The PDK used here is IHP SG13G2 with a modified .lib file: the timing, capacitance and power values were changed, while the .lef, .gds and wire RC files are unchanged. All results below are for the modified .lib, and differ from what the original PDK gives.

**config.mk**
```make
export PLATFORM = ihp-sg13g2
export DESIGN_NAME = sr_latch_driver
export DESIGN_NICKNAME = d
export VERILOG_FILES = /design/src/rtl/sr_driver_pkg.sv /design/src/rtl/sr_latch_driver_sync_2ff.sv /design/src/rtl/sr_latch_driver.sv
export SDC_FILE = /design/constraint.sdc
export NUM_CORES = 1
export LEC_CHECK = 0
export ABC_AREA = 0
export ABC_CLOCK_PERIOD_IN_PS = 1900
export BUFFER_PORTS_ARGS = -buffer_cell sg13g2_buf_2
export CORE_AREA = 20 20 83 86
export DETAILED_ROUTE_END_ITERATION = 10
export DIE_AREA = 0 0 103 106
export GPL_TIMING_DRIVEN = 0
export LIB_FILES = /design/modified/sg13g2_stdcell_typ_1p20V_25C.lib
export PLACE_DENSITY = 0.59
export RECOVER_POWER = 25
export SLEW_MARGIN = 15
export SYNTH_ARGS = -nofsm -noshare
export SYNTH_HDL_FRONTEND = slang
export SYNTH_SLANG_ARGS = --single-unit
export TNS_END_PERCENT = 20
```
**constraint.sdc**
```tcl
create_clock -name clk -period 1.9 [get_ports clk]
set_input_delay 0 -clock clk [delete_from_list [all_inputs] [get_ports clk]]
set_output_delay 0 -clock clk [all_outputs]
set_load 0.005 [all_outputs]
```
**src/rtl/sr_driver_pkg.sv**
```systemverilog
// sr_driver_pkg
//   Shared types and constants for the SR-latch driver: FSM state encoding,
//   strobe idle level, command encodings and a small max helper used to size
//   the shared phase counter.
//   Optional feature macro: SR_DRIVER_VERIFY_EN (readback states).
package sr_driver_pkg;

   typedef enum logic [2:0] {
      IDLE,
      PULSE,
      SETTLE,
      CHECK,
      GAP
   } state_t;

   localparam logic STROBE_IDLE = 1'b1;
   localparam logic CMD_CLEAR   = 1'b0;
   localparam logic CMD_SET     = 1'b1;

   function automatic int unsigned max3(input int unsigned a,
                                        input int unsigned b,
                                        input int unsigned c);
      int unsigned m;
      m = (a > b) ? a : b;
      return (m > c) ? m : c;
   endfunction

endpackage

```
**src/rtl/sr_latch_driver_sync_2ff.sv**
```systemverilog
// sync_2ff
//   Two-flop synchronizer for one asynchronous bit; both flops reset to 0.
//   Only present in builds with SR_DRIVER_VERIFY_EN defined, since latch
//   readback is the only asynchronous input it serves.
// Ports:
//   clk   in  rising-edge clock
//   reset in  synchronous, active-high
//   d     in  asynchronous input
//   q     out synchronized output (2-cycle latency)
`ifdef SR_DRIVER_VERIFY_EN
module sync_2ff (
   input  logic clk,
   input  logic reset,
   input  logic d,
   output logic q
);

   logic r_meta;
   logic r_sync;

   always_ff @(posedge clk) begin
      if (reset) begin
         r_meta <= 1'b0;
         r_sync <= 1'b0;
      end else begin
         r_meta <= d;
         r_sync <= r_meta;
      end
   end

   assign q = r_sync;

endmodule
`endif

```
**src/rtl/sr_latch_driver.sv**
```systemverilog
// sr_latch_driver
//   Clocked driver for an external active-low SR latch. A command accepted on
//   cmd_valid & cmd_ready produces one registered low pulse on set_n (cmd_set=1)
//   or rst_n (cmd_set=0), then a done pulse, then a short gap before the next
//   command can be accepted.
//   Optional feature macro: SR_DRIVER_VERIFY_EN. When defined, a settle phase
//   and a check phase read the latch outputs back through 2-flop synchronizers
//   and report err with done. When undefined, done follows the pulse directly
//   and err is always 0.
// Ports:
//   clk, reset          rising-edge clock, synchronous active-high reset
//   cmd_valid/cmd_ready command handshake (ready only in IDLE)
//   cmd_set             1 = set, 0 = clear; sampled on accept
//   set_n, rst_n        active-low strobes to the latch, never low together
//   q_in, qn_in         latch outputs, asynchronous to clk
//   busy                high in every state except IDLE
//   done                one-cycle completion pulse
//   err                 readback failure, valid only with done
module sr_latch_driver
   import sr_driver_pkg::*;
#(
   parameter int unsigned PULSE_CYCLES  = 4,
   parameter int unsigned SETTLE_CYCLES = 2,
   parameter int unsigned GAP_CYCLES    = 2
) (
   input  logic clk,
   input  logic reset,
   input  logic cmd_valid,
   output logic cmd_ready,
   input  logic cmd_set,
   output logic set_n,
   output logic rst_n,
   input  logic q_in,
   input  logic qn_in,
   output logic busy,
   output logic done,
   output logic err
);

   localparam int unsigned CNT_MAX = max3(PULSE_CYCLES, SETTLE_CYCLES, GAP_CYCLES);
   localparam int unsigned CNT_W   = $clog2(CNT_MAX + 1);

   // Counter is loaded with N-1 on entry so a phase lasts exactly N cycles.
   localparam logic [CNT_W-1:0] LD_PULSE  = CNT_W'(PULSE_CYCLES - 1);
   localparam logic [CNT_W-1:0] LD_GAP    = CNT_W'(GAP_CYCLES - 1);

   state_t           r_state;
   logic [CNT_W-1:0] r_cnt;
   logic             r_cmd;
   logic             r_ready;
   logic             r_set_n;
   logic             r_rst_n;
   logic             r_busy;
   logic             r_done;
   logic             r_err;

`ifdef SR_DRIVER_VERIFY_EN
   localparam logic [CNT_W-1:0] LD_SETTLE = CNT_W'(SETTLE_CYCLES - 1);

   logic w_q_s;
   logic w_qn_s;
   logic w_err;

   sync_2ff u_sync_q  (.clk(clk), .reset(reset), .d(q_in),  .q(w_q_s));
   sync_2ff u_sync_qn (.clk(clk), .reset(reset), .d(qn_in), .q(w_qn_s));

   // Forbidden state (q==qn) or latch not holding the commanded value.
   assign w_err = (w_q_s == w_qn_s) | (w_q_s != r_cmd);
`else
   logic w_unused_rb;
   assign w_unused_rb = q_in ^ qn_in;
`endif

   always_ff @(posedge clk) begin
      if (reset) begin
         r_state <= IDLE;
         r_cnt   <= '0;
         r_cmd   <= CMD_CLEAR;
         r_ready <= 1'b0;
         r_set_n <= STROBE_IDLE;
         r_rst_n <= STROBE_IDLE;
         r_busy  <= 1'b0;
         r_done  <= 1'b0;
         r_err   <= 1'b0;
      end else begin
         r_done <= 1'b0;
         r_err  <= 1'b0;
         case (r_state)
            IDLE: begin
               if (cmd_valid && r_ready) begin
                  r_state <= PULSE;
                  r_cmd   <= cmd_set;
                  r_cnt   <= LD_PULSE;
                  r_ready <= 1'b0;
                  r_busy  <= 1'b1;
                  // Exactly one strobe is driven low, selected by the command.
                  r_set_n <= (cmd_set == CMD_SET)   ? ~STROBE_IDLE : STROBE_IDLE;
                  r_rst_n <= (cmd_set == CMD_CLEAR) ? ~STROBE_IDLE : STROBE_IDLE;
               end else begin
                  r_ready <= 1'b1;
                  r_busy  <= 1'b0;
               end
            end
            PULSE: begin
               if (r_cnt == '0) begin
                  r_set_n <= STROBE_IDLE;
                  r_rst_n <= STROBE_IDLE;
`ifdef SR_DRIVER_VERIFY_EN
                  r_state <= SETTLE;
                  r_cnt   <= LD_SETTLE;
`else
                  r_state <= CHECK;
                  r_done  <= 1'b1;
`endif
               end else begin
                  r_cnt <= r_cnt - CNT_W'(1);
               end
            end
`ifdef SR_DRIVER_VERIFY_EN
            SETTLE: begin
               if (r_cnt == '0) begin
                  r_state <= CHECK;
                  r_done  <= 1'b1;
                  r_err   <= w_err;
               end else begin
                  r_cnt <= r_cnt - CNT_W'(1);
               end
            end
`endif
            CHECK: begin
               r_state <= GAP;
               r_cnt   <= LD_GAP;
            end
            GAP: begin
               if (r_cnt == '0) begin
                  r_state <= IDLE;
                  r_ready <= 1'b1;
                  r_busy  <= 1'b0;
               end else begin
                  r_cnt <= r_cnt - CNT_W'(1);
               end
            end
            default: begin
               r_state <= IDLE;
               r_set_n <= STROBE_IDLE;
               r_rst_n <= STROBE_IDLE;
               r_ready <= 1'b0;
               r_busy  <= 1'b0;
            end
         endcase
      end
   end

   assign cmd_ready = r_ready;
   assign set_n     = r_set_n;
   assign rst_n     = r_rst_n;
   assign busy      = r_busy;
   assign done      = r_done;
   assign err       = r_err;

endmodule
```
**ihp-sg13g2_excerpts/config.mk**
```make
# From ihp-sg13g2/config.mk (excerpt)
# The design's config.mk overrides what is set with ?=.
export DONT_USE_CELLS += \
sg13g2_lgcp_1 \
sg13g2_sighold \
sg13g2_slgcp_1 \
sg13g2_dfrbp_2
export CORE_MARGIN ?= 17.5
export PLACE_DENSITY ?= 0.65
export MIN_ROUTING_LAYER    ?= Metal2
export MAX_ROUTING_LAYER    ?= Metal5
```
**ihp-sg13g2_excerpts/tech.lef**
```lef
# From ihp-sg13g2/lef/sg13g2_tech.lef (excerpt)
LAYER Metal1
  TYPE ROUTING ;
  DIRECTION HORIZONTAL ;
  PITCH 0.42 ;
  WIDTH 0.16 ;
END Metal1
LAYER Metal2
  TYPE ROUTING ;
  DIRECTION VERTICAL ;
  PITCH 0.48 ;
  WIDTH 0.20 ;
END Metal2
LAYER Metal3
  TYPE ROUTING ;
  DIRECTION HORIZONTAL ;
  PITCH 0.42 ;
  WIDTH 0.20 ;
END Metal3
LAYER Metal4
  TYPE ROUTING ;
  DIRECTION VERTICAL ;
  PITCH 0.48 ;
  WIDTH 0.20 ;
END Metal4
LAYER Metal5
  TYPE ROUTING ;
  DIRECTION HORIZONTAL ;
  PITCH 0.42 ;
  WIDTH 0.20 ;
END Metal5
# From ihp-sg13g2/lef/sg13g2_stdcell.lef (excerpt)
SITE CoreSite
  CLASS CORE ;
  SIZE 0.48 BY 3.78 ;
END CoreSite
```
**ihp-sg13g2_excerpts/setRC.tcl**
```tcl
# From ihp-sg13g2/setRC.tcl (excerpt)
# kohm/um and pF/um, for estimates until the routed wires are extracted.
set_layer_rc -layer Metal2 -resistance 2.53519E-03 -capacitance 1.69121E-04
set_layer_rc -layer Metal3 -resistance 1.54329E-03 -capacitance 1.82832E-04
set_layer_rc -layer Metal4 -resistance 6.31424E-04 -capacitance 1.66454E-04
set_layer_rc -layer Metal5 -resistance 6.84051E-04 -capacitance 8.57431E-05
set_wire_rc -signal -resistance 2.07259E-03 -capacitance 1.73072E-04
set_wire_rc -clock -resistance 2.48603E-03 -capacitance 1.44812E-04
```
**ihp-sg13g2_excerpts/modified/cells.lib**
```liberty
/* modified .lib: these are not the original PDK's values */
/* An excerpt, not the whole library; the values are the modified ones that the flow read. It holds,
   for a selection of cell families, the type with the most total area after synthesis of run 1. It
   also covers part of the worst setup path after layout of run 1. Some of that path's arcs have
   their delay table, with only the index points near the path's slews and loads. Of an arc's
   conditions, only those that set its delay on the path are kept. Further tables are examples, with
   their first few index points only. Everything else is left out. */
/* /design/modified/sg13g2_stdcell_typ_1p20V_25C.lib (modified) */
library (sg13g2_stdcell_typ_1p20V_25C) {
  delay_model : table_lookup;
  capacitive_load_unit (1,pf);
  leakage_power_unit : "1pW";
  time_unit : "1ns";
  voltage_unit : "1V";
  nom_voltage : 1.2;
  power_lut_template (POWER_7x7ds1) {
    variable_1 : input_transition_time;
    variable_2 : total_output_net_capacitance;
  }
  lu_table_template (TIMING_DELAY_7x7ds1) {
    variable_1 : input_net_transition;
    variable_2 : total_output_net_capacitance;
  }
  power_lut_template (passive_POWER_7x1ds1) {
    variable_1 : input_transition_time;
  }
  cell (sg13g2_a21o_1) {
    area : 12.7008;
    cell_leakage_power : 61.7354;
    pin (X) {
      direction : "output";
      function : "((A1*A2)+B1)";
      internal_power () {
        related_pin : "B1";
        rise_power (POWER_7x7ds1) {
          index_1 ("0.0186, 0.0966");
          index_2 ("0.001, 0.0234");
          values ( \
            "0.00528143, 0.00563309", \
            "0.00498057, 0.00527902" \
          );
        }
      }
    }
    pin (A1) {
      direction : "input";
      capacitance : 0.00394049;
    }
    pin (A2) {
      direction : "input";
      capacitance : 0.00407064;
    }
    pin (B1) {
      direction : "input";
      capacitance : 0.00381586;
    }
  }
  cell (sg13g2_a221oi_1) {
    area : 14.5152;
    pin (Y) {
      direction : "output";
      function : "!((A1*A2)+(B1*B2)+C1)";
      timing () {
        related_pin : "B1";
        timing_sense : negative_unate;
        timing_type : combinational;
        when : "(A1 * !A2 * B2 * !C1)";
        cell_rise (TIMING_DELAY_7x7ds1) {
          index_1 ("0.0966, 0.174, 0.3294");
          index_2 ("0.001, 0.0234, 0.039");
          values ( \
            "0.0793683, 0.211868, 0.301666", \
            "0.0920309, 0.228746, 0.31877", \
            "0.11046, 0.261482, 0.353353" \
          );
        }
      }
    }
    pin (A1) {
      direction : "input";
      capacitance : 0.0043015;
    }
    pin (A2) {
      direction : "input";
      capacitance : 0.00435358;
    }
    pin (B1) {
      direction : "input";
      capacitance : 0.00424057;
    }
    pin (B2) {
      direction : "input";
      capacitance : 0.00437986;
    }
    pin (C1) {
      direction : "input";
      capacitance : 0.00414106;
    }
  }
  cell (sg13g2_and3_1) {
    area : 12.7008;
    cell_leakage_power : 68.9311;
    pin (X) {
      direction : "output";
      function : "(A*B*C)";
      timing () {
        related_pin : "A";
        timing_sense : positive_unate;
        timing_type : combinational;
        cell_rise (TIMING_DELAY_7x7ds1) {
          index_1 ("0.0186, 0.0966, 0.174");
          index_2 ("0.001, 0.0234, 0.039");
          values ( \
            "0.0629303, 0.115856, 0.14663", \
            "0.08519, 0.138473, 0.169448", \
            "0.101394, 0.155751, 0.186742" \
          );
        }
      }
    }
    pin (A) {
      direction : "input";
      capacitance : 0.00268786;
    }
    pin (B) {
      direction : "input";
      capacitance : 0.00266527;
    }
    pin (C) {
      direction : "input";
      capacitance : 0.00267383;
    }
  }
  cell (sg13g2_buf_8) {
    area : 23.5872;
    cell_leakage_power : 387.906;
    pin (X) {
      direction : "output";
      function : "A";
      timing () {
        related_pin : "A";
        timing_sense : positive_unate;
        timing_type : combinational;
        cell_rise (TIMING_DELAY_7x7ds1) {
          index_1 ("0.0186, 0.0966");
          index_2 ("0.001, 0.1872");
          values ( \
            "0.0631336, 0.145443", \
            "0.105857, 0.189495" \
          );
        }
      }
    }
    pin (A) {
      direction : "input";
      capacitance : 0.00856578;
    }
  }
  cell (sg13g2_dfrbpq_1) {
    area : 48.9888;
    cell_leakage_power : 280.784;
    pin (Q) {
      direction : "output";
      function : "IQ";
      timing () {
        related_pin : "CLK";
        timing_sense : non_unate;
        timing_type : rising_edge;
        cell_rise (TIMING_DELAY_7x7ds1) {
          index_1 ("0.0186, 0.0966");
          index_2 ("0.001, 0.0234");
          values ( \
            "0.176633, 0.250358", \
            "0.219088, 0.293463" \
          );
        }
      }
    }
    pin (CLK) {
      direction : "input";
      capacitance : 0.00412682;
      internal_power () {
        rise_power (passive_POWER_7x1ds1) {
          index_1 ("0.0186, 0.0966, 0.174");
          values ( \
            "0.0123724, 0.0119398, 0.0119693" \
          );
        }
      }
    }
    pin (D) {
      direction : "input";
      capacitance : 0.00211523;
    }
    pin (RESET_B) {
      direction : "input";
      capacitance : 0.00757912;
    }
    ff (IQ,IQN) {
      clear : "RESET_B'";
      clocked_on : "CLK";
      next_state : "D";
    }
  }
  cell (sg13g2_inv_1) {
    area : 5.4432;
    cell_leakage_power : 32.7617;
    pin (Y) {
      direction : "output";
      function : "!(A)";
      timing () {
        related_pin : "A";
        timing_sense : negative_unate;
        timing_type : combinational;
        cell_fall (TIMING_DELAY_7x7ds1) {
          index_1 ("0.174, 0.3294");
          index_2 ("0.0234, 0.039");
          values ( \
            "0.138224, 0.178517", \
            "0.184584, 0.236562" \
          );
        }
      }
    }
    pin (A) {
      direction : "input";
      capacitance : 0.00298215;
    }
  }
  cell (sg13g2_mux2_1) {
    area : 18.144;
    cell_leakage_power : 182.291;
    pin (X) {
      direction : "output";
      function : "(!S*A0)+(S*A1)";
      timing () {
        related_pin : "A0";
        timing_sense : positive_unate;
        timing_type : combinational;
        cell_rise (TIMING_DELAY_7x7ds1) {
          index_1 ("0.0186, 0.0966, 0.174");
          index_2 ("0.001, 0.0234");
          values ( \
            "0.0474351, 0.0898365", \
            "0.068758, 0.111359", \
            "0.083268, 0.126405" \
          );
        }
      }
    }
    pin (A0) {
      direction : "input";
      capacitance : 0.00375374;
    }
    pin (A1) {
      direction : "input";
      capacitance : 0.00389422;
    }
    pin (S) {
      direction : "input";
      capacitance : 0.00681792;
    }
  }
  cell (sg13g2_nand3b_1) {
    area : 12.7008;
    cell_leakage_power : 64.5715;
    pin (Y) {
      direction : "output";
      function : "!(!A_N*B*C)";
      timing () {
        related_pin : "A_N";
        timing_sense : positive_unate;
        timing_type : combinational;
        cell_rise (TIMING_DELAY_7x7ds1) {
          index_1 ("0.0186, 0.0966, 0.174");
          index_2 ("0.001, 0.0234");
          values ( \
            "0.034592, 0.075285", \
            "0.0556586, 0.0967504", \
            "0.0690373, 0.110407" \
          );
        }
      }
    }
    pin (A_N) {
      direction : "input";
      capacitance : 0.0026893;
    }
    pin (B) {
      direction : "input";
      capacitance : 0.00359744;
    }
    pin (C) {
      direction : "input";
      capacitance : 0.00361771;
    }
  }
  cell (sg13g2_nor2b_1) {
    area : 9.072;
    cell_leakage_power : 91.1806;
    pin (Y) {
      direction : "output";
      function : "!(A+!B_N)";
      internal_power () {
        related_pin : "B_N";
        rise_power (POWER_7x7ds1) {
          index_1 ("0.0186, 0.0966, 0.174");
          index_2 ("0.001, 0.0234, 0.039");
          values ( \
            "0.00379828, 0.00394388, 0.00393349", \
            "0.00371155, 0.00389792, 0.00397948", \
            "0.00368252, 0.0038537, 0.00385964" \
          );
        }
      }
    }
    pin (A) {
      direction : "input";
      capacitance : 0.00418058;
    }
    pin (B_N) {
      direction : "input";
      capacitance : 0.00324028;
    }
  }
  cell (sg13g2_nor3_2) {
    area : 16.3296;
    pin (Y) {
      direction : "output";
      function : "!(A+B+C)";
      timing () {
        related_pin : "B";
        timing_sense : negative_unate;
        timing_type : combinational;
        cell_rise (TIMING_DELAY_7x7ds1) {
          index_1 ("0.0966, 0.174, 0.3294");
          index_2 ("0.001, 0.0468");
          values ( \
            "0.1062, 0.355201", \
            "0.123528, 0.386363", \
            "0.144962, 0.445864" \
          );
        }
      }
    }
    pin (A) {
      direction : "input";
      capacitance : 0.00823636;
    }
    pin (B) {
      direction : "input";
      capacitance : 0.00822507;
    }
    pin (C) {
      direction : "input";
      capacitance : 0.00796775;
    }
  }
  cell (sg13g2_o21ai_1) {
    area : 9.072;
    cell_leakage_power : 48.1232;
    pin (Y) {
      direction : "output";
      function : "!((A1+A2)*B1)";
      timing () {
        related_pin : "A1";
        timing_sense : negative_unate;
        timing_type : combinational;
        cell_fall (TIMING_DELAY_7x7ds1) {
          index_1 ("0.174, 0.3294, 0.6408");
          index_2 ("0.001, 0.0234");
          values ( \
            "0.0817963, 0.187731", \
            "0.101438, 0.23164", \
            "0.125209, 0.298897" \
          );
        }
      }
    }
    pin (A1) {
      direction : "input";
      capacitance : 0.00414701;
    }
    pin (A2) {
      direction : "input";
      capacitance : 0.00410894;
    }
    pin (B1) {
      direction : "input";
      capacitance : 0.00394784;
    }
  }
  cell (sg13g2_or2_1) {
    area : 9.072;
    cell_leakage_power : 59.7454;
    pin (X) {
      direction : "output";
      function : "(A+B)";
      timing () {
        related_pin : "A";
        timing_sense : positive_unate;
        timing_type : combinational;
        cell_rise (TIMING_DELAY_7x7ds1) {
          index_1 ("0.0186, 0.0966, 0.174");
          index_2 ("0.001, 0.0234, 0.039");
          values ( \
            "0.042275, 0.0917557, 0.124331", \
            "0.0701478, 0.120021, 0.152636", \
            "0.0881227, 0.138648, 0.171232" \
          );
        }
      }
    }
    pin (A) {
      direction : "input";
      capacitance : 0.00308594;
    }
    pin (B) {
      direction : "input";
      capacitance : 0.0028714;
    }
  }
  cell (sg13g2_tiehi) {
    area : 7.2576;
    cell_leakage_power : 33.0977;
    pin (L_HI) {
      direction : "output";
      function : "1";
    }
  }
  cell (sg13g2_xor2_1) {
    area : 14.5152;
    cell_leakage_power : 134.916;
    pin (X) {
      direction : "output";
      function : "(A^B)";
      timing () {
        related_pin : "A";
        timing_sense : non_unate;
        timing_type : combinational;
        cell_rise (TIMING_DELAY_7x7ds1) {
          index_1 ("0.0186, 0.0966");
          index_2 ("0.001, 0.0234, 0.039");
          values ( \
            "0.0416956, 0.135374, 0.199533", \
            "0.0620111, 0.158875, 0.223243" \
          );
        }
      }
    }
    pin (A) {
      direction : "input";
      capacitance : 0.00712413;
    }
    pin (B) {
      direction : "input";
      capacitance : 0.00636816;
    }
  }
}
```
# results with the modified .lib
# == Word-level counts from Yosys, hierarchy flattened ==
# Cells that the tools add are included.
# word_totals
ff_bits,11
input_bits,6
# classes
muxes,20
n_bitwise,3
eq_ne,7
add_sub_neg,1
n_reduce_logical,12
# op_table
cell,n
3-bit 2-to-1 mux,5
1-bit case mux with 3 select lines,4
3-bit case mux with 4 select lines,1
1-bit 2-to-1 mux,9
3-bit case mux with 3 select lines,1
3-bit AND reduction,3
"2-bit inequality test, second input constant",4
2-bit OR reduction,4
3-bit zero test,2
"3-bit by 1-bit equality test with 1-bit output, second input constant",1
"3-bit by 2-bit equality test with 1-bit output, second input constant",1
"3-bit equality test, second input constant",1
1-bit inverter,3
3-bit nonzero test,1
"3-bit by 1-bit subtractor with 3-bit output, second input constant",1
2-bit AND reduction,1
1-bit logical AND,1

# == Longest topological paths before layout ==
# Gate-level depths: netlist of run 1.
# logic_depth
depth_word,4
mapped_depth,5
depth_no_buf,4

# == Least setup slack after synthesis of run 1 ==
# No wires, ideal clock.
# synth_path
path_type,reg-to-reg
start,reg r_cnt[1]
end,reg r_cnt[2]
slack_ps,894
n_path_buf,0
synth_period_minus_slack_ps,1006
t_arrival_ps,873
path_stages_with_launch,5
setup_time_ps,133
cell_sequence,dfrbpq_1 nor3_2 nor3_2 o21ai_1 mux2_1
# synth_between
elab_chain_cells,3
# synth_lines
item,line_no,rtl
start: declaration,sr_latch_driver.sv:48,logic [CNT_W-1:0] r_cnt;
start signal: assignment,sr_latch_driver.sv:116,r_cnt <= r_cnt - CNT_W'(1);
start signal: assignment,sr_latch_driver.sv:140,r_cnt <= r_cnt - CNT_W'(1);
3-bit by 1-bit subtractor with 3-bit output or 3-bit zero test (tied branches),-,
3-bit 2-to-1 mux or 2-bit inequality test (tied branches),-,
3-bit case mux with 3 select lines or 3-bit AND reduction (tied branches),-,
# Parallel ways exist; a longest one is shown, timed or not. The select of a mux whose other input is x is not followed.
# A chain may end at the register's enable or synchronous reset.

# == Worst setup path in the final report of run 1 ==
# layout_path
start,reg r_state[2]
end,reg r_cnt[0]
# layout_between
elab_chain_cells,4
# layout_lines
item,line_no,rtl
start: declaration,sr_latch_driver.sv:47,state_t r_state;
start signal: assignment,sr_latch_driver.sv:76,r_state <= IDLE;
start signal: assignment,sr_latch_driver.sv:91,r_state <= PULSE;
start signal: assignment,sr_latch_driver.sv:112,r_state <= CHECK;
3-bit equality test or 3-bit by 1-bit equality test with 1-bit output (tied branches),sr_latch_driver.sv:88,case (r_state)
2-bit OR reduction (no source line),-,
2-bit inequality test (no source line) or 3-bit nonzero test (tied branches),-,
3-bit AND reduction (no source line),-,
# Parallel ways exist; a longest one is shown, timed or not.

# == The excerpt's cells in the synthesized netlist of run 1 ==
# synth_cells_by_type
cell,n,total_area_um2
dfrbpq_1,11,538.9
a21o_1,4,50.8
nor2b_1,5,45.4
o21ai_1,5,45.4
nand3b_1,3,38.1
mux2_1,2,36.3
or2_1,4,36.3
nor3_2,2,32.7
a221oi_1,2,29.0
xor2_1,2,29.0
and3_1,2,25.4
buf_8,1,23.6
inv_1,3,16.3
tiehi,1,7.3
other types (13),26,235.8
all cells,73,1190.2

# == Worst setup path after layout of run 1, arc by arc ==
# Extracted parasitics: loads include the wires, and delays are computed at the effective capacitance, not at the whole load.
# layout_path_start
path_type,reg-to-reg
launch_clock_arrival_ns,0.1978
# layout_arcs
cell,arc,edges,wire_delay_in_ns,input_slew_ns,output_load_pF,arc_delay_ns,out_arrival_ns
dfrbpq_1,CLK to Q,rise to rise,0.0000,0.0884,0.0091,0.2416,0.4394
buf_8,A to X,rise to rise,0.0000,0.0529,0.0086,0.0853,0.5248
buf_1,A to X,rise to rise,0.0001,0.0222,0.0461,0.2031,0.7279
inv_1,A to Y,rise to fall,0.0005,0.2176,0.0238,0.1522,0.8807
nor3_2,B to Y,fall to rise,0.0002,0.1066,0.0191,0.2076,1.0885
o21ai_1,A1 to Y,rise to fall,0.0002,0.1866,0.0223,0.1857,1.2744
a221oi_1,B1 to Y,fall to rise,0.0002,0.1474,0.0040,0.1055,1.3801
# layout_capture
t_arrival_ns,1.3801
t_required_ns,1.9608
slack_ns,0.5807

# results with the modified .lib
==> qor.csv, run 1 <==
metric;value;unit
Nets;107;
Simple-Gate Fraction of Synth Area;26.98;%
worst reg2reg startpoint;r_state[2];
Comb pwr share;17.0;%
slowest stage cell on the critical path;dfrbpq_1;
Die Width;103;µm
Worst Path Max Fanout;8;
Initial Util;31.54;%
largest net degree at the start of global routing;9;
Cell Area, Synth;0.001190;mm²
largest family of logic cells by synthesized area;simple AND/OR/NAND/NOR gates;
P_sw;135.8;µW
Int Power;458.8;µW
total gr overflow;0;
Critical Path Max Stage Delay;0.24;ns
Row Count;16;
max-slew violation count;0;
worst skew pair latency;0.20;ns
DRC Markers;0;
CTS root buffer;buf_2;
total number of vias;526;
CP bufs+invs;3;
core area;0.003774;mm²
Seq pwr share;65.1;%
Metal3 Resource Use GR;4.444;%
max-fanout violation count;0;
Critical Path, Cell by Cell;buf_8, buf_1, inv_1, nor3_2, o21ai_1, a221oi_1;
Worst Setup SP;r_state[2];
Worst Setup Start Kind;register;
maximum VDD drop;0.002084;V
vias in the first global route;575;
compound-cell area share of the yosys netlist;14.63;%
fin crit share;69.44;%
cell family with most CP delay;buffers and inverters;
initial antenna violation count;0;
gpl congestion;0.4783;
worst min-delay path category;input pin to register;
via-per-instance ratio;5.260;
die area;0.01092;mm²
HP Start;reset;
layout cell share with drive strength beyond 1;13.00;%
Mapped Avg Cell Area;16.30;µm²
post-synthesis register bit count;11;
Min Clock Period, post-route;1.319;ns
num ports;12;
Critical Path RT;1.96;ns
Total GRT Usage;2.851;%
switching share of total power;22.83;%
tapcell count;0;
Routed WL per cell;19.63;µm
TritonCTS Sinks;11;
Yosys cell types;27;
critical path capture point type;register;
clk_skew;0.004664;ns
Seq/Total Area, Yosys;45.28;%
pwr dens;420.2;mW/mm²
Final Power;594.6;µW
Fillers;251;
Post-DRT Antenna Nets;0;
WP data arrival;1.38;ns
Worst-path clk slew;0.09;ns
Port Buffers;8;
Metal4 Use GR;0;%
DIE HEIGHT;106;µm
Syn. warnings;1;
max-cap viol count;0;
XOR/XNOR Fraction of Synth Area;2.439;%
first-pass GRT wire length;3.398;mm
clock share of power;17.9;%
Detailed Route WL;1.963;mm
final hold violations;0;
RSZ-0062 raised after global routing;false;
Resized cells post-CTS;0;
synthesized netlist cell count;73;
Setup Viol. Count Final;0;
P_leak;0.08638;µW
outcome;finished clean;
Num CTS Buffers;3;
GRT busiest layer;Metal2;
area delta synth->final;18.90;%
slew margin rel.;87.93;%
First DRT Iteration DRCs;21;
Metal4 wire length;55;µm
Metal2 wire length;1.027;mm
hpwl dp;1.542;mm
drt pass-1 iters;2;
CTS tree;built;
Worst Max-Slew Pin Slew;0.3026;ns
Metal2 Use GR;7.402;%
sum of negative setup slack;0;ns
# diodes;0;
CTS H-Tree Depth;1;
multiplexer share of the synthesized area;3.049;%
WS Path Type;register to register;
clock buffer depth;2;
wire length on Metal3;880;µm
fmax;758.0;MHz
## timing repair
| item | in CTS | in global routing |
|---|---|---|
| setup buffers | 0 | 0 |
| hold buffers | 1 | 0 |
| endpoints found under the hold margin | 1 | 0 |
## cells by family (layout without fill, tap and decap cells)
kind of cell	Yosys count	after routing
AOI/OAI and AO/OA	16	16
xor gates and xnor gates	2	2
buffers and inverters	8	25
DFF	11	11
muxes	2	2
other	2	12
and+or+nand+nor	32	32
## cells in the mapped netlist, drive strengths merged
master	number	area, µm²
nand2b	1	9.072
xor2	2	29.03
tielo	1	7.258
dfrbpq	11	538.9
inv	3	16.33
and3	2	25.40
nand2	1	7.258
nand3b	3	38.10
nor2b	5	45.36
or4	1	16.33
o21ai	5	45.36
mux2	2	36.29
nand3	2	18.14
a221oi	2	29.03
nor3	5	59.88
a21o	4	50.80
buf	5	59.88
nor4	1	10.89
a21oi	3	27.22
nor2	5	36.29
and2	2	18.14
tiehi	1	7.258
a22oi	2	21.70
or2	4	36.29
## placed cells by master (no fill, tap or decap)
cell,Yosys,layout
nand3b_1,3,3
a21oi_1,3,3
tielo,1,1
nor3_2,2,2
a21o_1,4,4
or2_1,4,4
a221oi_1,2,2
and2_1,2,2
xor2_1,2,2
dlygate4sd3_1,0,1
buf_8,1,1
nand3_1,2,2
o21ai_1,5,5
mux2_1,2,2
nand2_1,1,1
nand2b_1,1,1
buf_2,0,7
nor4_1,1,1
nor2b_1,5,5
dfrbpq_1,11,11
or4_2,1,1
tiehi,1,11
buf_4,1,2
and3_1,2,2
inv_1,3,3
buf_1,3,11
a22oi_1,2,2
nor3_1,3,3
nor2_1,5,5
## layer usage
layer | part of all wire [%] | vias up
Metal1 | - | 302
Metal4 | 2.8 | 0
Metal2 | 52 | 217
Metal5 | 0 | -
Metal3 | 45 | 7
## cell type report
| class | count | area [µm²] | share of cell area (%) |
|---|---|---|---|
| clock buffer | 4 | 41.73 | 2.949 |
| tie | 12 | 87.09 | 6.154 |
| sequential | 11 | 538.9 | 38.08 |
| inverter | 3 | 16.33 | 1.154 |
| buffer | 5 | 59.88 | 4.231 |
| timing repair buffer | 13 | 110.7 | 7.820 |
| multi-input combinational | 52 | 560.6 | 39.62 |
## power by group through the flow
stage / registers [µW] / logic, µW / clock network (µW)
CTS: 387 / 104 / 112
global route: 388 / 114 / 121
detailed placement: 396 / 102 / 0
finish: 387 / 101 / 106
floorplan: 393 / 77.3 / 0
global placement: 395 / 98.6 / 0
## worst min-delay path: cells and delay by family
| family | cells | cell delay (ns) |
|---|---|---|
| and+or+nand+nor | 2 | 0.15 |
| buffers and inverters | 1 | 0.06 |
## registers in the layout (all words and copies together) (netlist names)
register	count
rst_n	1
r_cnt	3
set_n	1
done	1
cmd_ready	1
busy	1
r_state	3
## path summary, 6_finish.rpt
path | endpoint | slack [ns] | depth (start not counted)
max reg2reg | r_cnt[0] | 0.58 | 6
max | r_cnt[0] | 0.58 | 6
min | r_state[1] | 0.02 | 3
min reg2reg | busy | 0.35 | 2
## metrics by stage
| step | hold WS, ns | std cells | worst slack (ns) | util [%] | instance area [µm²] |
|---|---|---|---|---|---|
| after floorplan | 0.1423 | 83 | 0.8936 | - | 1263 |
| after global placement | 0.2225 | 91 | 0.7706 | 35.38 | 1335 |
| after detailed placement | 0.2254 | 95 | 0.6118 | 36.15 | 1364 |
| after CTS | 0.02004 | 100 | 0.5714 | 37.69 | 1422 |
| after global routing | 0.02595 | 100 | 0.4844 | 37.50 | 1415 |
| final | 0.02415 | 100 | 0.5807 | 37.50 | 1415 |
(Power assumes the default switching activity.)
==> run 2, diff against run 1 <==
--- a/config.mk
+++ b/config.mk
@@ -5,15 +5,15 @@
 export SDC_FILE = /design/constraint.sdc
 export NUM_CORES = 1
 export LEC_CHECK = 0
-export ABC_AREA = 0
-export ABC_CLOCK_PERIOD_IN_PS = 1900
+export ABC_AREA = 1
+export ABC_CLOCK_PERIOD_IN_PS = 1100
 export BUFFER_PORTS_ARGS = -buffer_cell sg13g2_buf_2
 export CORE_AREA = 20 20 83 86
 export DETAILED_ROUTE_END_ITERATION = 10
 export DIE_AREA = 0 0 103 106
 export GPL_TIMING_DRIVEN = 0
 export LIB_FILES = /design/modified/sg13g2_stdcell_typ_1p20V_25C.lib
-export PLACE_DENSITY = 0.59
+export PLACE_DENSITY = 0.61
 export RECOVER_POWER = 25
 export SLEW_MARGIN = 15
 export SYNTH_ARGS = -nofsm -noshare
==> constraint.sdc (replaced) <==
create_clock -name clk -period 1.1 [get_ports clk]
set_input_delay 0 -clock clk [delete_from_list [all_inputs] [get_ports clk]]
set_output_delay 0 -clock clk [all_outputs]
set_load 0.005 [all_outputs]
# results with the modified .lib
==> run 2 against run 1 <==
Compared with the run above:
- register-to-register slack got worse by 0.28 ns
- largest power group unchanged
- via count is 4.6% higher
- core utilization shrank 0.38 points
==> qor.csv, run 2 <==
metric;value;unit
outcome;finished clean;
maximum VDD drop;0.004257;V
layout cell share with drive strength beyond 1;14.66;%
Worst-path clk slew;0.09;ns
WP data arrival;0.88;ns
fin crit share;72.95;%
Final Non-Filler Cells;116;
Syn. warnings;1;
Placed Instances;109;
largest net degree at the start of global routing;7;
max-cap viol count;0;
Critical Path Max Stage Delay;0.29;ns
Setup WS post-layout;0.2976;ns
total number of vias;550;
CTS H-Tree Depth;1;
sum of negative setup slack;0;ns
Synth top area share;45.98;%
Nets;123;
post-route core utilization;37.12;%
Num CTS Buffers;3;
R2R depth;7;
R2R Path End;r_cnt[0];
Min Clock Period, post-route;0.8024;ns
Commonest cells post-synth;27 x nand2_1, 17 x nand3_1, 13 x inv_1, 11 x dfrbpq_1, 5 x a21oi_1;
cell family with most CP delay;flip-flops;
worst skew pair latency;0.20;ns
first-pass GRT wire length;3.160;mm
DIE HEIGHT;106;µm
pwr dens;1160;mW/mm²
top_reg_cell synth;dfrbpq_1;
fmax;1246;MHz
Largest regs;r_cnt x3, r_state x3;
Fillers;265;
Critical Path, Cell by Cell;inv_4, nand4_1, nand2_1, inv_2, nand2_2, nand2_1, a21oi_1;
r2r setup slk;0.30;ns
post-synthesis register bit count;11;
compound-cell area share of the yosys netlist;3.870;%
slowest stage cell on the critical path;dfrbpq_1;
Post-DRT Antenna Nets;0;
area delta synth->final;19.50;%
Total GRT Usage;2.649;%
most used cell, CP;nand2_1;
Row Count;16;
Initial Util;31.06;%
Worst Max-Slew Pin Slew;0.1508;ns
max-fanout violation count;0;
clock buffer depth;2;
Die Width;103;µm
most frequent cells in the layout;27 x nand2_1, 17 x nand3_1, 13 x inv_1;
WHS Endpoint;busy;
critical path capture point type;register;
XOR/XNOR Fraction of Synth Area;0;%
multiplexer share of the synthesized area;0;%
Setup Viol. Count Final;0;
Synth area leader;dfrbpq_1;
DRC Markers;0;
worst reg2reg startpoint;r_state[0];
drt pass-1 iters;4;
Final Power;1625;µW
most common cell after layout, fill and taps aside;nand2_1;
tapcell count;0;
First DRT Iteration DRCs;13;
final hold violations;0;
core area;0.003774;mm²
top-count cell post-synth;nand2_1;
gpl congestion;0.4677;
worst slack at placement;0.3223;ns
# diodes;0;
Port Buffers;8;
Seq/Total Area, Yosys;45.98;%
Area contributors post-synth;dfrbpq_1 46%, nand2_1 17%, nand3_1 13%;
Resized cells post-CTS;0;
Routed WL per cell;15.16;µm
Worst Setup Start Kind;register;
CP bufs+invs;2;
HP Start;busy;
WS Path Type;register to register;
TritonCTS Sinks;11;
Simple-Gate Fraction of Synth Area;37.62;%
die area;0.01092;mm²
Hold Path Cell Cnt;2;
initial antenna violation count;0;
Worst Path Max Fanout;4;
RSZ-0062 raised after global routing;false;
worst min-delay path category;register to register;
Mapped Avg Cell Area;12.88;µm²
CTS tree;built;
synthesized netlist cell count;91;
CTS root buffer;buf_2;
setup bufs post-CTS;0;
total gr overflow;0;
via-per-instance ratio;4.741;
Cell Area, Synth;0.001172;mm²
max-slew violation count;0;
num ports;12;
clk_skew;0.003117;ns
Critical Path RT;1.18;ns
Yosys cell types;13;
largest family of logic cells by synthesized area;simple AND/OR/NAND/NOR gates;
hpwl dp;1.418;mm
slew margin rel.;93.99;%
vias in the first global route;589;
P_leak;0.08490;µW
Detailed Route WL;1.759;mm
## run 2: cell types whose count changed after synthesis, sizes merged, moves of 4 or more
cell and delta:
nand2 +29, buf -4, a21o -4, nor2 -5, o21ai -5, nor3 -5
inv +16, nor2b -5, nand3 +15, or2 -4
## run 2: layer usage
metal   vias to the layer above  wire length (µm)  share of wire [%]  global-route usage, %
Metal4                        0                21                1.2                      0
Metal3                        3               781                 44                  4.246
Metal2                      217               955                 54                  6.713
Metal1                      330                 -                  -                      -
Metal5                        -                 0                  0                      0
## run 2: layout make-up
cell class                 count  area, µm²  share of cell area, %
timing repair buffer          11      114.3                  8.161
tie                           12      87.09                  6.218
sequential                    11      538.9                  38.47
buffer                         1      7.258                 0.5181
multi-input combinational     58      486.3                  34.71
inverter                      19      125.2                  8.938
clock buffer                   4      41.73                  2.979
## run 2: repair_timing
action,in CTS,in global routing
endpoints found under the setup margin,0,0
hold buffers,3,0
endpoints found under the hold margin,6,0
## run 2: worst max-delay path by stage
stage | from | to | slack, ns | cells past startpoint
2_1_floorplan | r_state[0] | r_cnt[0] | 0.42 | 7
3_3_place_gp | r_state[0] | r_cnt[1] | 0.34 | 7
3_5_place_dp | r_state[0] | r_cnt[1] | 0.32 | 7
4_1_cts | r_state[0] | r_cnt[1] | 0.28 | 7
5_1_grt | r_cnt[0] | r_cnt[1] | 0.22 | 7
6_report | r_state[0] | r_cnt[0] | 0.30 | 7
## run 2: worst reg2reg max path: cells and delay by family (launching register included)
kind,cells,stage delay [ns]
DFF,1,0.29
and+or+nand+nor,4,0.26
AOI/OAI and AO/OA,1,0.04
buffers and inverters,2,0.09
## run 2: where the power goes
group / total (µW) / internal [µW] / switching (µW)
Sequential: 820 / 766 / 54.1
Combinational: 619 / 233 / 386
Clock: 187 / 78.7 / 108
## run 2: stage by stage
step,hold slack [ns],instance area (µm²)
floorplan,0.05140,1245
global placement,0.1878,1317
detailed placement,0.1899,1317
CTS,0.3209,1408
global route,0.3263,1401
finish,0.3145,1401
## run 2: kinds of logic (layout without fill, tap and decap cells)
group,Yosys count,in the layout
other,2,12
AOI/OAI and AO/OA,5,5
DFF,11,11
and+or+nand+nor,53,53
buffers and inverters,20,35
==> run 3, diff against run 2 <==
--- a/config.mk
+++ b/config.mk
@@ -5,15 +5,15 @@
 export SDC_FILE = /design/constraint.sdc
 export NUM_CORES = 1
 export LEC_CHECK = 0
-export ABC_AREA = 1
-export ABC_CLOCK_PERIOD_IN_PS = 1100
+export ABC_AREA = 0
+export ABC_CLOCK_PERIOD_IN_PS = 800
 export BUFFER_PORTS_ARGS = -buffer_cell sg13g2_buf_2
 export CORE_AREA = 20 20 83 86
 export DETAILED_ROUTE_END_ITERATION = 10
 export DIE_AREA = 0 0 103 106
 export GPL_TIMING_DRIVEN = 0
 export LIB_FILES = /design/modified/sg13g2_stdcell_typ_1p20V_25C.lib
-export PLACE_DENSITY = 0.61
+export PLACE_DENSITY = 0.59
 export RECOVER_POWER = 25
 export SLEW_MARGIN = 15
 export SYNTH_ARGS = -nofsm -noshare
==> constraint.sdc (replaced) <==
create_clock -name clk -period 0.8 [get_ports clk]
set_input_delay 0 -clock clk [delete_from_list [all_inputs] [get_ports clk]]
set_output_delay 0 -clock clk [all_outputs]
set_load 0.005 [all_outputs]
# results with the modified .lib
==> run 3 against run 2 <==
Compared with the run above:
- global-route usage rose by 0.60 points
- largest power group unchanged
- routed wire length grew 29%
- non-clock buffer count is 16 higher
- the run now ends with setup timing unresolved
- critical path type unchanged
==> qor.csv, run 3 (same netlist as run 1, synthesis figures left out) <==
metric;value;unit
num ports;12;
fin crit share;126.2;%
# diodes;0;
area delta synth->final;39.18;%
die area;0.01092;mm²
Setup WS post-layout;-0.2095;ns
Metal4 wire length;33;µm
Port Buffers;8;
final hold violations;0;
Worst Max-Slew Pin Slew;0.2409;ns
clk_skew;0.004902;ns
TritonCTS Sinks;11;
most common cell after layout, fill and taps aside;buf_2;
Fillers;244;
total gr overflow;0;
DRC Markers;0;
worst min-delay path category;input pin to register;
total number of vias;599;
Critical Path Max Stage Delay;0.25;ns
gpl congestion;0.4933;
Initial Util;31.54;%
CTS tree;built;
switching share of total power;23.99;%
Min Clock Period, post-route;1.009;ns
clock share of power;17.5;%
sum of negative setup slack;-1.485;ns
Post-DRT Antenna Nets;0;
largest net degree at the start of global routing;9;
Nets;117;
Placed Instances;95;
first-pass GRT wire length;3.859;mm
tapcell count;0;
DIE HEIGHT;106;µm
Worst Path Max Fanout;3;
CP bufs+invs;0;
max-slew violation count;0;
P_sw;361.2;µW
fmax;990.6;MHz
Num CTS Buffers;3;
Detailed Route WL;2.263;mm
Seq pwr share;60.5;%
via-per-instance ratio;5.445;
clock buffer depth;2;
maximum VDD drop;0.004393;V
First DRT Iteration DRCs;62;
Metal2 wire length;1.226;mm
Routed WL per cell;20.57;µm
wire length on Metal3;1.004;mm
slew margin rel.;90.39;%
layout cell share with drive strength beyond 1;33.64;%
most frequent cells in the layout;16 x buf_2, 11 x tiehi, 9 x buf_1;
initial antenna violation count;0;
Worst Setup Start Kind;register;
Critical Path, Cell by Cell;nor3_2, nor3_2, o21ai_1, mux2_1;
Final Hold Slack;0.008633;ns
WS Path Type;register to register;
CTS H-Tree Depth;1;
Row Count;16;
Total GRT Usage;3.246;%
cell family with most CP delay;simple AND/OR/NAND/NOR gates;
critical path capture point type;register;
hpwl dp;1.547;mm
Largest regs;r_cnt x3, r_state x3;
Setup Viol. Count Final;11;
Post-Layout Inst Area;0.001657;mm²
core area;0.003774;mm²
RSZ-0062 raised after global routing;true;
r2r setup slk;-0.21;ns
outcome;finished with violations;
max-fanout violation count;0;
Die Width;103;µm
Critical Path RT;0.90;ns
DP Area;0.001370;mm²
slowest stage cell on the critical path;dfrbpq_2;
vias in the first global route;635;
Worst-path clk slew;0.10;ns
drt pass-1 iters;2;
Final Non-Filler Cells;110;
CTS root buffer;buf_2;
Int Power;1144;µW
max-cap viol count;0;
Comb pwr share;22.0;%
WP data arrival;1.11;ns
P_leak;0.08012;µW
worst skew pair latency;0.21;ns
most used cell, CP;nor3_2;
failing checks;setup timing;
pwr dens;909.0;mW/mm²
-- run 3: cell types whose count changed in the layout (fill, tap and decap cells not counted), sizes merged, moves of 15 or more --
cell and change:
buf +18, nand2 -29, inv -16, nand3 -15
-- run 3: power groups by stage --
stage          Combinational (µW)  Clock [µW]  Sequential, µW
3_3_place_gp                  235           0             944
4_1_cts                       309         270             914
3_5_place_dp                  242           0             944
6_report                      331         263             912
5_1_grt                       361         292             915
2_1_floorplan                 184           0             939
-- run 3: timing repair --
action                                  in CTS  in global routing
endpoints found under the setup margin      11                 11
pin swaps                                    9                  3
hold buffers                                 1                  0
hold endpoints to repair                     1                  0
cloned                                       0                  0
setup buffers                               10                  1
gates resized for setup                     25                  3
-- run 3: routing by layer --
layer | GRT usage, % | part of all wire [%] | vias to the layer above
Metal1 | - | - | 322
Metal2 | 8.460 | 54 | 271
Metal3 | 5.036 | 44 | 6
Metal4 | 0 | 1.5 | 0
Metal5 | 0 | 0 | -
-- run 3: final cells by class --
| cell class | count | area, µm² | area share [%] |
|---|---|---|---|
| Tie cell | 12 | 87.09 | 5.257 |
| Multi-Input combinational cell | 52 | 586.1 | 35.38 |
| Inverter | 3 | 30.84 | 1.862 |
| Buffer | 5 | 70.76 | 4.272 |
| Timing Repair Buffer | 23 | 290.3 | 17.52 |
| Sequential cell | 11 | 549.8 | 33.19 |
| Clock buffer | 4 | 41.73 | 2.519 |
-- run 3: tightest hold or removal path, delay by kind of cell --
family | cells | cell delay (ns)
buffers and inverters | 1 | 0.07
and+or+nand+nor | 2 | 0.12
-- run 3: path summary, 6_finish.rpt --
check | from | endpoint | depth (start not counted)
setup / recovery | r_cnt[0] | r_cnt[1] | 4
hold reg to reg | busy | busy | 2
hold / removal | reset | r_state[1] | 3
setup reg to reg | r_cnt[0] | r_cnt[1] | 4
-- run 3: metrics by stage --
stage / power, µW / util, % / worst slack [ns]
2_1_floorplan: 1123 / - / -0.1809
3_3_place_gp: 1179 / 35.53 / -0.3111
3_5_place_dp: 1186 / 36.30 / -0.4257
4_1_cts: 1493 / 43.37 / -0.1852
5_1_grt: 1568 / 43.89 / -0.2533
6_report: 1506 / 43.89 / -0.2095
